<file path="src/rtl/pipeline_hazard_ctrl_pkg.sv">
// Shared CPU pipeline definitions: hazard-controller state encoding and
// operand-forwarding select codes.
package pipeline_hazard_ctrl_pkg;

  typedef enum logic [1:0] {
    ST_RUN      = 2'b00,
    ST_MUL_WAIT = 2'b01,
    ST_FLUSH    = 2'b10
  } hz_state_e;

  localparam logic [1:0] FWD_RF  = 2'b00;
  localparam logic [1:0] FWD_EX  = 2'b01;
  localparam logic [1:0] FWD_MEM = 2'b10;

  // Width of the multicycle-wait and flush counters (MulLatency up to 15)
  localparam int CntBits = 4;

endpackage

</file>
<file path="src/rtl/pipeline_hazard_ctrl_fwd.sv">
// Operand forwarding select for one source operand. EX result beats MEM result;
// loads in EX cannot forward (their data is not ready yet). Index 0 never forwards.
module pipeline_fwd_unit
  import pipeline_hazard_ctrl_pkg::*;
#(
  parameter int NrOfRegBits = 5
) (
  input  logic [NrOfRegBits-1:0] i_rs,
  input  logic [NrOfRegBits-1:0] i_ex_rd,
  input  logic                   i_ex_reg_write,
  input  logic                   i_ex_mem_read,
  input  logic [NrOfRegBits-1:0] i_mem_rd,
  input  logic                   i_mem_reg_write,
  output logic [1:0]             o_sel
);

  logic [1:0] w_sel;

  // Priority select of the newest available producer of i_rs
  always_comb begin
    w_sel = FWD_RF;
    if (i_rs == {NrOfRegBits{1'b0}}) begin
      w_sel = FWD_RF;
    end else if (i_ex_reg_write && !i_ex_mem_read && (i_ex_rd == i_rs)) begin
      w_sel = FWD_EX;
    end else if (i_mem_reg_write && (i_mem_rd == i_rs)) begin
      w_sel = FWD_MEM;
    end else begin
      w_sel = FWD_RF;
    end
  end

  assign o_sel = w_sel;

endmodule

</file>
<file path="src/rtl/pipeline_hazard_ctrl.sv">
// Pipeline hazard controller: load-use stall, multicycle hold in ID, branch flush,
// operand forwarding selects and a saturating stall counter.
module pipeline_hazard_ctrl
  import pipeline_hazard_ctrl_pkg::*;
#(
  parameter int NrOfRegBits = 5,
  parameter int MulLatency  = 4,
  parameter int FlushCycles = 1
) (
  input  logic                   Clock,
  input  logic                   Reset,
  input  logic                   Tick,
  input  logic [NrOfRegBits-1:0] ID_Rs1,
  input  logic [NrOfRegBits-1:0] ID_Rs2,
  input  logic                   ID_MulDiv,
  input  logic [NrOfRegBits-1:0] EX_Rd,
  input  logic                   EX_RegWrite,
  input  logic                   EX_MemRead,
  input  logic [NrOfRegBits-1:0] MEM_Rd,
  input  logic                   MEM_RegWrite,
  input  logic                   BranchTaken,
  output logic                   PC_En,
  output logic                   IFID_En,
  output logic                   IDEX_En,
  output logic                   IFID_Flush,
  output logic                   IDEX_Flush,
  output logic [1:0]             FwdA,
  output logic [1:0]             FwdB,
  output logic                   Busy,
  output logic [15:0]            StallCount
);

  // The RUN entry cycle already holds ID, so MUL_WAIT covers the remaining
  // MulLatency-1 hold cycles; FLUSH lasts FlushCycles Tick cycles.
  localparam logic [CntBits-1:0] MulInit   = CntBits'(MulLatency - 1);
  localparam logic [CntBits-1:0] FlushInit = CntBits'(FlushCycles - 1);

  hz_state_e          r_state;
  logic [CntBits-1:0] r_wait_cnt;
  logic [CntBits-1:0] r_flush_cnt;
  logic               r_mul_done;
  logic [15:0]        r_stall_cnt;

  logic w_load_use;
  logic w_pc_en, w_ifid_en, w_idex_en, w_ifid_flush, w_idex_flush;

  pipeline_fwd_unit #(.NrOfRegBits(NrOfRegBits)) u_fwd_a (
    .i_rs(ID_Rs1), .i_ex_rd(EX_Rd), .i_ex_reg_write(EX_RegWrite),
    .i_ex_mem_read(EX_MemRead), .i_mem_rd(MEM_Rd), .i_mem_reg_write(MEM_RegWrite),
    .o_sel(FwdA)
  );

  pipeline_fwd_unit #(.NrOfRegBits(NrOfRegBits)) u_fwd_b (
    .i_rs(ID_Rs2), .i_ex_rd(EX_Rd), .i_ex_reg_write(EX_RegWrite),
    .i_ex_mem_read(EX_MemRead), .i_mem_rd(MEM_Rd), .i_mem_reg_write(MEM_RegWrite),
    .o_sel(FwdB)
  );

  assign w_load_use = EX_MemRead && (EX_Rd != {NrOfRegBits{1'b0}}) &&
                      ((EX_Rd == ID_Rs1) || (EX_Rd == ID_Rs2));

  // Enable/flush decode of the current state and this cycle's hazard events
  always_comb begin
    w_pc_en      = 1'b0;
    w_ifid_en    = 1'b0;
    w_idex_en    = 1'b0;
    w_ifid_flush = 1'b0;
    w_idex_flush = 1'b0;
    if (Tick) begin
      case (r_state)
        ST_RUN: begin
          if (BranchTaken) begin
            {w_pc_en, w_ifid_en, w_idex_en} = 3'b111;
            {w_ifid_flush, w_idex_flush}    = 2'b11;
          end else if (w_load_use) begin
            w_idex_en    = 1'b1;
            w_idex_flush = 1'b1;
          end else if (ID_MulDiv && !r_mul_done) begin
            {w_pc_en, w_ifid_en, w_idex_en} = 3'b000;
          end else begin
            {w_pc_en, w_ifid_en, w_idex_en} = 3'b111;
          end
        end
        ST_MUL_WAIT: begin
          if (BranchTaken) begin
            {w_pc_en, w_ifid_en, w_idex_en} = 3'b111;
            {w_ifid_flush, w_idex_flush}    = 2'b11;
          end else begin
            {w_pc_en, w_ifid_en, w_idex_en} = 3'b000;
          end
        end
        ST_FLUSH: begin
          {w_pc_en, w_ifid_en, w_idex_en} = 3'b111;
          {w_ifid_flush, w_idex_flush}    = 2'b11;
        end
        default: begin
          {w_pc_en, w_ifid_en, w_idex_en} = 3'b000;
        end
      endcase
    end else begin
      {w_pc_en, w_ifid_en, w_idex_en} = 3'b000;
    end
  end

  // Controller state, hold/flush counters and the one-shot multicycle release flag
  always_ff @(posedge Clock or posedge Reset) begin
    if (Reset) begin
      r_state     <= ST_RUN;
      r_wait_cnt  <= {CntBits{1'b0}};
      r_flush_cnt <= {CntBits{1'b0}};
      r_mul_done  <= 1'b0;
    end else if (Tick) begin
      case (r_state)
        ST_RUN: begin
          r_mul_done <= 1'b0;
          if (BranchTaken) begin
            r_state     <= ST_FLUSH;
            r_flush_cnt <= FlushInit;
          end else if (!w_load_use && ID_MulDiv && !r_mul_done) begin
            r_state    <= ST_MUL_WAIT;
            r_wait_cnt <= MulInit;
          end
        end
        ST_MUL_WAIT: begin
          if (BranchTaken) begin
            r_state     <= ST_FLUSH;
            r_flush_cnt <= FlushInit;
            r_wait_cnt  <= {CntBits{1'b0}};
            r_mul_done  <= 1'b0;
          end else if (r_wait_cnt <= 4'd1) begin
            r_state    <= ST_RUN;
            r_wait_cnt <= {CntBits{1'b0}};
            r_mul_done <= 1'b1;
          end else begin
            r_wait_cnt <= r_wait_cnt - 4'd1;
          end
        end
        ST_FLUSH: begin
          if (r_flush_cnt == 4'd0) begin
            r_state <= ST_RUN;
          end else begin
            r_flush_cnt <= r_flush_cnt - 4'd1;
          end
        end
        default: begin
          r_state <= ST_RUN;
        end
      endcase
    end
  end

  // Saturating count of Tick cycles in which the PC was held
  always_ff @(posedge Clock or posedge Reset) begin
    if (Reset) begin
      r_stall_cnt <= 16'd0;
    end else if (Tick && !w_pc_en && (r_stall_cnt != 16'hFFFF)) begin
      r_stall_cnt <= r_stall_cnt + 16'd1;
    end
  end

  assign PC_En      = w_pc_en;
  assign IFID_En    = w_ifid_en;
  assign IDEX_En    = w_idex_en;
  assign IFID_Flush = w_ifid_flush;
  assign IDEX_Flush = w_idex_flush;
  assign Busy       = (r_state != ST_RUN);
  assign StallCount = r_stall_cnt;

endmodule

</file>
<file path="config.mk">
export PLATFORM = ihp-sg13g2
export DESIGN_NAME = pipeline_hazard_ctrl
export DESIGN_NICKNAME = d
export VERILOG_FILES = /design/src/rtl/pipeline_hazard_ctrl_pkg.sv /design/src/rtl/pipeline_hazard_ctrl_fwd.sv /design/src/rtl/pipeline_hazard_ctrl.sv
export SDC_FILE = /design/constraint.sdc
export NUM_CORES = 1
export LEC_CHECK = 0
export BUFFER_PORTS_ARGS = -buffer_cell sg13g2_buf_2
export CORE_UTILIZATION = 49
export CTS_CLUSTER_DIAMETER = 100
export CTS_CLUSTER_SIZE = 6
export DETAILED_ROUTE_END_ITERATION = 8
export GPL_TIMING_DRIVEN = 1
export MAX_ROUTING_LAYER = Metal4
export PLACE_DENSITY = 0.83
export SETUP_SLACK_MARGIN = 0.15
export SKIP_CTS_REPAIR_TIMING = 1
export SLEW_MARGIN = 20
export SYNTH_ARGS = -nofsm -noshare
export SYNTH_HDL_FRONTEND = slang
export SYNTH_HIERARCHICAL = 1
export SYNTH_SLANG_ARGS = --single-unit
</file>
<file path="constraint.sdc">
create_clock -name Clock -period 1.12 [get_ports Clock]
set_input_delay 0.168 -clock Clock [delete_from_list [all_inputs] [get_ports Clock]]
set_output_delay 0.168 -clock Clock [all_outputs]
set_load 0.1 [all_outputs]
</file>
==> run summary, run 1 <==
Status -> finished with violations
Failing checks -> negative setup slack
Most frequent cell after synthesis -> xnor2_1
Number of global-route vias before repair -> 1,861
Post-DRT Antenna Nets -> 0
Pin count of the biggest net entering global routing -> 9
Htree depth -> 2
Share of cells above drive strength 1 -> 40.7%
CTS Buf Count -> 5
WP depth -> 7
DP Cell Count -> 318
Worst path max stage delay -> 0.21 ns
CTS Sinks -> 27
Syn Area/Cell -> 15.6 sq um
Worst Path Max Fanout -> 4
Tapcells -> 0
Largest delay share family, worst path -> buffers and inverters
Max IR drop VDD -> 0.00651 V
Skew-Pair Late Insertion Delay -> 0.20 ns
Top cells by area, synth -> dfrbpq_1 40%, xnor2_1 13%, xor2_1 5.7%
Max cap viols -> 0
Initial DRT Pass Iterations -> 4
CTS tree -> done
Final setup viols -> 21
Post-synthesis compound-gate area fraction -> 9.36%
Xor and xnor area share after synthesis -> 18.3%
Mux cell area share after synthesis -> 1.63%
Least-Margin Pin Slew -> 0.276 ns
CTS Buffer Depth -> 2
DR WL/cell -> 27.2 um
Initial antenna violation count -> 0
Synth Warn # -> 5
Total placed instance area -> 0.00466 sq mm
Routed WL -> 9.34 mm
Vias -> 2,086
Part of the power in registers -> 41.4%
Net Sw Frac -> 37.2%
Worst Path Required -> 0.95 ns
Reg2Reg Depth -> 8
N_diodes -> 0
Fin crit share -> 127%
Bufs and invs on worst path -> 4
First-pass GRT wire length -> 11.2 mm
FF+latch count, synth -> 27
Min Tclk post-route -> 1.42 ns
Worst setup EP type -> output port
Row count -> 21
P_leak -> 0.138 uW
Initial Util -> 51.2%
Port bufs -> 53
Synthesized-area fraction occupied by and/or/nand/nor cells -> 27.1%
Synthesized instance count -> 213
Clock share of power -> 9.5%
# IOs -> 54
Critical path arrival -> 1.25 ns
Post-Layout Cell Count -> 344
Starting DRT DRC Count -> 175
Dpl ws -> -0.172 ns
Worst hold path type -> input pin to async pin
Max-fanout violation count -> 0
Core area -> 0.00652 sq mm
Post-Syn Area -> 0.00333 sq mm
Max Freq -> 0.703 GHz
Slew Viols, Final -> 0
Via density -> 6.06
Syn nets -> 241
CP max stage cell -> dfrbpq_2
Reg area -> 0.00136 sq mm
Worst Skew -> 0.00965 ns
Final hold vios -> 0
Cell taking the most area after synthesis -> dfrbpq_1
Root buf cell -> buf_4
Sw power -> 1560 uW
Logic pwr share -> 49.1%
Area fraction of the dominant cell type after synthesis -> 39.7%
Synth top cells by count -> 29 x xnor2_1, 27 x dfrbpq_1, 15 x nand2_1
Critical path startpoint category -> flip-flop
Register area share after synthesis -> 39.7%
Synth cell types -> 31
Multi-input gate area -> 0.00202 sq mm
Reg clk slew, reported paths -> 0.05 ns
Filler Cell Count -> 203
Cell Chain, Critical Path -> nor2b_2 > buf_2 > o21ai_1 > buf_2 > inv_4 > or2_2 > buf_16
Chip height -> 117 um
Gpl congestion -> 0.725
Design area -> 0.00535 sq mm
Fin worst setup slack -> -0.302 ns
Nets -> 371
Synth-to-layout area growth -> 60.4%
Max_slew headroom -> 89.0%
Largest family of logic cells by synthesized area -> simple AND/OR/NAND/NOR gates
DR DRC count -> 0
Die Width -> 117 um
CP dominant cell by count -> buf_2
Global route overflow -> 0
Synth Flop Type -> dfrbpq_1
RSZ-0062 raised after global routing -> yes
Hpwl dp -> 5.78 mm
Power Dens Cells -> 784 mW/mm^2
GR Util All Layers -> 9.86%
Critical path type -> flip-flop to output port
Die area -> 0.0138 sq mm
Int Power -> 2630 uW
## flip-flops by register name (all words and copies together) (netlist names)
name	flops
r_state	2
r_flush_cnt	4
r_wait_cnt	4
StallCount	16
r_mul_done	1
## cell families (layout without fill, tap and decap cells)
logic type                after synthesis  in the layout
buffers and inverters                  18            149
AOI/OAI and AO/OA                      31             31
and+or+nand+nor                        92             92
muxes                                   3              3
DFF                                    27             27
xor gates and xnor gates               42             42
## placed cells by master (no fill, tap or decap), types with 6 or more instances in the layout
cell type  synthesis  final
inv_1             14     13
xnor2_1           29     29
buf_2              1     44
nor2b_2            0      6
o21ai_1           11     11
nand4_1            9      9
nor3_1            10      6
nor2_1            12      7
nand3_1            7      7
nor3_2             3      7
dfrbpq_1          27      7
buf_16             0     12
a21o_1             6      6
buf_1              1     53
nor2b_1           12      6
buf_8              1     20
nor4_2             3      6
dfrbpq_2           0     20
xor2_1            13     13
a21oi_1            9      6
nand2_1           15     10
## layout make-up
| class | count | share of cell area, % |
|---|---|---|
| inverters | 14 | 1.56 |
| flip-flops and latches | 27 | 25.4 |
| clock inverters | 1 | 0.102 |
| repair buffers | 127 | 33.4 |
| clock buffers | 7 | 1.63 |
| multi-input cells | 168 | 37.9 |
## power by group through the flow
stage / sequential (uW) / combinational (uW) / clock, uW
after detailed placement: 1740 / 1780 / 0
after global routing: 1750 / 2160 / 448
final: 1740 / 2060 / 398
after global placement: 1730 / 1760 / 0
after floorplan: 2090 / 783 / 0
after CTS: 1720 / 1790 / 402
## through the flow
stage	total power (uW)	util (%)	setup TNS [ns]	hold WS, ns
floorplan	2880	-	-2.84	0.246
CTS	3910	72.9	-1.31	0.226
global placement	3480	71.5	-2.20	0.258
finish	4190	82.0	-2.01	0.237
global route	4360	82.0	-3.75	0.234
detailed placement	3520	71.5	-3.00	0.266
## per-layer routing
metal | global-route usage, % | wire length [um]
Metal4 | 0 | 761
Metal3 | 10.9 | 3680
Metal2 | 18.4 | 4900
Metal5 | - | 0
## path summary, 6_finish.rpt
| path | from | to | slack (ns) |
|---|---|---|---|
| hold reg to reg | StallCount[12] | StallCount[12] | 0.29 |
| setup reg to reg | r_state[1] | StallCount[5] | -0.07 |
| setup / recovery | r_state[1] | IDEX_Flush | -0.30 |
| min in group Clock | Tick | r_state[1] | 0.27 |
| max in group asynchronous | Reset | r_flush_cnt[0] | 0.59 |
| hold / removal | Reset | StallCount[8] | 0.24 |
No activity file was read; power rests on OpenSTA's default activity.
==> run 2, diff against run 1 <==
--- a/config.mk
+++ b/config.mk
@@ -6,13 +6,14 @@
 export NUM_CORES = 1
 export LEC_CHECK = 0
 export BUFFER_PORTS_ARGS = -buffer_cell sg13g2_buf_2
-export CORE_UTILIZATION = 49
+export CORE_UTILIZATION = 50
+export CTS_BUF_LIST = sg13g2_buf_4 sg13g2_buf_8
 export CTS_CLUSTER_DIAMETER = 100
 export CTS_CLUSTER_SIZE = 6
 export DETAILED_ROUTE_END_ITERATION = 8
 export GPL_TIMING_DRIVEN = 1
 export MAX_ROUTING_LAYER = Metal4
-export PLACE_DENSITY = 0.83
+export PLACE_DENSITY = 0.84
 export SETUP_SLACK_MARGIN = 0.15
 export SKIP_CTS_REPAIR_TIMING = 1
 export SLEW_MARGIN = 20
==> run summary, run 2 (synthesized netlist as in run 1, its figures left out) <==
Pin count of the biggest net entering global routing -> 9 (unchanged)
Hpwl dp -> 6.32 mm (+9.2%)
Worst setup EP type -> output port
N_diodes -> 0 (unchanged)
Row count -> 21 (unchanged)
Post-DRT Antenna Nets -> 0 (unchanged)
Global route overflow -> 0 (unchanged)
P_leak -> 0.122 uW (-12%)
CTS Buffer Depth -> 2 (unchanged)
Post-Layout Cell Count -> 358 (+4.1%)
CTS Sinks -> 27 (unchanged)
Dpl ws -> -0.157 ns (+0.0157 ns)
CTS tree -> done
Worst Path Required -> 0.95 ns (about the same)
Initial Util -> 51.8% (+0.61 points)
Tapcells -> 0 (unchanged)
First-pass GRT wire length -> 11.8 mm (+5.1%)
Worst Skew -> 0.00638 ns (-0.00328 ns)
Setup_tns -> -3.60 ns (-1.58 ns)
Design area -> 0.00567 sq mm (+6.1%)
Max-fanout violation count -> 0 (unchanged)
Min Tclk post-route -> 1.35 ns (-0.0745 ns)
Share of cells above drive strength 1 -> 40.5% (-0.19 points)
Vias -> 2,422 (+16%)
Max IR drop VDD -> 0.00897 V (+38%)
GR Util All Layers -> 10.6% (+0.75 points)
Nets -> 385 (+3.8%)
Initial DRT Pass Iterations -> 7 (+3)
Via density -> 6.77 (+12%)
Total placed instance area -> 0.00469 sq mm (+0.66%)
Failing checks -> negative setup slack
Max cap viols -> 0 (unchanged)
# IOs -> 54 (unchanged)
DP Cell Count -> 323 (+1.6%)
Max_slew headroom -> 90.2% (+1.3 points)
Initial antenna violation count -> 0 (unchanged)
Max reg flops -> 16 (unchanged)
RSZ-0062 raised after global routing -> yes
Fin crit share -> 120% (-6.7 points)
Synth-to-layout area growth -> 70.2%
Slew Viols, Final -> 0 (unchanged)
Reg clk slew, reported paths -> 0.05 ns (about the same)
Filler Cell Count -> 178 (-12%)
Port bufs -> 53 (unchanged)
Most common cell after layout, fill and taps aside -> buf_1
Skew-Pair Late Insertion Delay -> 0.20 ns (about the same)
Power Dens Cells -> 786 mW/mm^2 (+0.33%)
CTS Buf Count -> 5 (unchanged)
Fin worst setup slack -> -0.227 ns (+0.0745 ns)
Final hold vios -> 0 (unchanged)
Status -> finished with violations
Htree depth -> 2 (unchanged)
Worst Path Max Fanout -> 4 (unchanged)
Critical path type -> input pin to output port
Chip height -> 117 um (-0.71%)
DR WL/cell -> 32.1 um (+18%)
Critical path arrival -> 1.18 ns (-0.07 ns)
Least-Margin Pin Slew -> 0.245 ns (-0.0316 ns)
Root buf cell -> buf_4
Most frequent cells in the layout -> 57 x buf_1, 40 x buf_2, 29 x xnor2_1
Worst hold path type -> input pin to async pin
Core area -> 0.00644 sq mm (-1.2%)
Final setup viols -> 32 (+52%)
Gpl congestion -> 0.698 (-3.8%)
Starting DRT DRC Count -> 198 (+13%)
Number of global-route vias before repair -> 1,909 (+2.6%)
Die Width -> 117 um (-0.71%)
Routed WL -> 11.5 mm (+23%)
Max Freq -> 0.742 GHz (+5.5%)
Critical path startpoint category -> input pin
Tot Pwr -> 4460 uW (+6.5%)
DR DRC count -> 0 (unchanged)
Die area -> 0.0136 sq mm (-1.4%)
[run 2: changes by cell type in the layout (fill, tap and decap cells not counted), sizes merged]
cell,before,now
buf,134,146
inv,15,17
[run 2: path summary, 6_finish.rpt]
check | from | endpoint | slack [ns] | cells past startpoint
min in group Clock | r_wait_cnt[3] | r_wait_cnt[3] | 0.29 | 2
worst max register to register | r_state[1] | StallCount[12] | -0.21 | 8
worst max-delay path | ID_Rs1[2] | PC_En | -0.23 | 8
worst min register to register | r_wait_cnt[3] | r_wait_cnt[3] | 0.29 | 2
worst min-delay path | Reset | StallCount[9] | 0.25 | 2
max in group asynchronous | Reset | StallCount[13] | 0.56 | 3
[run 2: metrics by stage]
step           hold WS (ns)  utilization [%]
2_1_floorplan         0.246                -
3_5_place_dp          0.262             72.8
5_1_grt               0.229             88.1
4_1_cts               0.237             74.2
3_3_place_gp          0.258             72.8
6_report              0.245             88.1
[run 2: cell type report]
cell class	instances	area (sq um)	share of cell area, %
clock inverters	3	16.3	0.288
multi-input cells	168	2030	35.8
repair buffers	141	2110	37.3
clock buffers	5	72.6	1.28
flip-flops and latches	27	1360	23.9
inverters	14	83.5	1.47
[run 2: layer usage]
metal | wire, um | vias to the layer above | global-route usage [%]
Metal1 | - | 1050 | -
Metal2 | 5630 | 1124 | 19.7
Metal3 | 4330 | 248 | 11.4
Metal4 | 1520 | 0 | 0.456
Metal5 | 0 | - | -
[run 2: report_power, final]
group | internal, uW | switching, uW | total (uW)
clock network | 174 | 228 | 402
logic | 979 | 1340 | 2320
registers | 1610 | 128 | 1740
[run 2: critical path: stages]
cell and delay [ns]:
buf_2 0.09, xor2_1 0.11, nor2_1 0.11, a22oi_1 0.12
o21ai_1 0.18, buf_8 0.13, nand2_2 0.14, buf_16 0.14
==> run 3, diff against run 2 <==
--- a/config.mk
+++ b/config.mk
@@ -6,14 +6,14 @@
 export NUM_CORES = 1
 export LEC_CHECK = 0
 export BUFFER_PORTS_ARGS = -buffer_cell sg13g2_buf_2
-export CORE_UTILIZATION = 50
+export CORE_UTILIZATION = 45
 export CTS_BUF_LIST = sg13g2_buf_4 sg13g2_buf_8
 export CTS_CLUSTER_DIAMETER = 100
 export CTS_CLUSTER_SIZE = 6
 export DETAILED_ROUTE_END_ITERATION = 8
 export GPL_TIMING_DRIVEN = 1
 export MAX_ROUTING_LAYER = Metal4
-export PLACE_DENSITY = 0.84
+export PLACE_DENSITY = 0.77
 export SETUP_SLACK_MARGIN = 0.15
 export SKIP_CTS_REPAIR_TIMING = 1
 export SLEW_MARGIN = 20
@@ -21,3 +21,4 @@
 export SYNTH_HDL_FRONTEND = slang
 export SYNTH_HIERARCHICAL = 1
 export SYNTH_SLANG_ARGS = --single-unit
+export TNS_END_PERCENT = 5
==> run summary, run 3 (synthesized netlist as in run 1, its figures left out) <==
Hpwl dp -> 5.94 mm (-5.9%)
P_leak -> 0.178 uW (+46%)
Reg clk slew, reported paths -> 0.05 ns (about the same)
Max IR drop VDD -> 0.00622 V (-31%)
Worst hold path type -> input pin to async pin
Max cap viols -> 0 (unchanged)
Number of global-route vias before repair -> 1,898 (-0.58%)
Tot Pwr -> 3990 uW (-11%)
CTS tree -> done
Critical path startpoint category -> input pin
Multi-input gate area -> 0.00197 sq mm (-2.9%)
Failing checks -> negative setup slack
Max Freq -> 0.775 GHz (+4.3%)
Worst Path Max Fanout -> 3 (-1)
Fin worst setup slack -> -0.171 ns (+0.0560 ns)
Core area -> 0.00711 sq mm (+10%)
Finished Core Util -> 71.2% (-17 points)
Reg area -> 0.00133 sq mm (-2.1%)
CTS Buffer Depth -> 2 (unchanged)
Die area -> 0.0147 sq mm (+7.7%)
Final hold vios -> 0 (unchanged)
Pin count of the biggest net entering global routing -> 9 (unchanged)
Skew-Pair Late Insertion Delay -> 0.20 ns (about the same)
N_diodes -> 0 (unchanged)
Initial Util -> 46.9% (-4.9 points)
Htree depth -> 2 (unchanged)
Power Dens Cells -> 789 mW/mm^2 (+0.32%)
Via density -> 5.90 (-13%)
Initial antenna violation count -> 0 (unchanged)
Filler Cell Count -> 309 (+74%)
Nets -> 361 (-6.2%)
Share of cells above drive strength 1 -> 29.5% (-11 points)
Chip height -> 121 um (+3.8%)
Root buf cell -> buf_4
Starting DRT DRC Count -> 114 (-42%)
GR Util All Layers -> 9.49% (-1.1 points)
Max reg flops -> 16 (unchanged)
Post-Layout Cell Count -> 332 (-7.3%)
Initial DRT Pass Iterations -> 4 (-3)
Slew Viols, Final -> 0 (unchanged)
Least-Margin Pin Slew -> 0.245 ns (+0.000290 ns)
Min Tclk post-route -> 1.29 ns (-0.0560 ns)
CTS Sinks -> 27 (unchanged)
DP Cell Count -> 320 (-0.93%)
CTS Buf Count -> 5 (unchanged)
Fin crit share -> 115% (-5.0 points)
Row count -> 22 (+4.8%)
Die Width -> 121 um (+3.8%)
Worst Skew -> 0.00572 ns (-0.000660 ns)
# IOs -> 54 (unchanged)
Tapcells -> 0 (unchanged)
RSZ-0062 raised after global routing -> yes
DR DRC count -> 0 (unchanged)
Worst setup EP type -> output port
Most common cell after layout, fill and taps aside -> buf_1
Final setup viols -> 21 (-34%)
Worst hold margin -> 0.286 ns (+0.0406 ns)
Synth-to-layout area growth -> 51.7%
Global route overflow -> 0 (unchanged)
Status -> finished with violations
Port bufs -> 53 (unchanged)
Max_slew headroom -> 90.2% (about the same)
Routed WL -> 7.97 mm (-31%)
DR WL/cell -> 24.0 um (-25%)
Critical path type -> input pin to output port
First-pass GRT wire length -> 11.4 mm (-3.2%)
Critical path arrival -> 1.12 ns (-0.06 ns)
Gpl congestion -> 0.715 (+2.5%)
Most frequent cells in the layout -> 49 x buf_1, 43 x buf_2, 29 x xnor2_1
Worst Path Required -> 0.95 ns (about the same)
Post-DRT Antenna Nets -> 0 (unchanged)
Vias -> 1,958 (-19%)
Max-fanout violation count -> 0 (unchanged)
==> run 3: changes by cell type in the layout (fill, tap and decap cells not counted), sizes merged <==
cell | before | now
buf | 146 | 122
inv | 17 | 15
==> run 3: through the flow <==
stage	TNS, ns	instance area [sq um]	worst slack [ns]
floorplan	-7.40	3360	-0.432
CTS	-1.57	4670	-0.168
finish	-1.44	5060	-0.171
global placement	-2.60	4590	-0.137
detailed placement	-2.99	4590	-0.173
global route	-3.29	5060	-0.236
==> run 3: critical path, cell delays in order <==
cell and delay [ns]:
buf_16 0.06, xor2_1 0.12, nor3_2 0.13, a22oi_1 0.12, buf_1 0.11, nor2_1 0.08
nor2_1 0.05, o21ai_1 0.08, buf_2 0.11, buf_16 0.09
==> run 3: worst paths after layout <==
kind	startpoint	to	slack (ns)	cells past startpoint
hold / removal	Reset	StallCount[9]	0.29	2
setup / recovery	ID_Rs2[1]	IDEX_En	-0.17	10
min in group Clock	r_wait_cnt[3]	r_wait_cnt[3]	0.29	2
setup reg to reg	StallCount[3]	StallCount[9]	-0.04	6
max in group asynchronous	Reset	r_mul_done	0.51	3
hold reg to reg	r_wait_cnt[3]	r_wait_cnt[3]	0.29	2
==> run 3: per-layer routing <==
layer | global-route usage [%] | routed length, um | up-vias
Metal1 | - | - | 994
Metal2 | 17.3 | 4550 | 910
Metal3 | 10.8 | 3220 | 54
Metal4 | 0 | 204 | 0
Metal5 | - | 0 | -
==> run 3: layout make-up <==
class / instances / share of cell area, %
Timing Repair Buffer: 117 / 31.7
Sequential cell: 27 / 26.2
Clock inverter: 1 / 0.108
Inverter: 14 / 1.51
Clock buffer: 5 / 1.44
Multi-Input combinational cell: 168 / 39.0
==> run 3: power breakdown <==
group	switching [uW]	internal, uW
sequential	109	1590
clock	201	168
combinational	1160	760
total	1470	2520
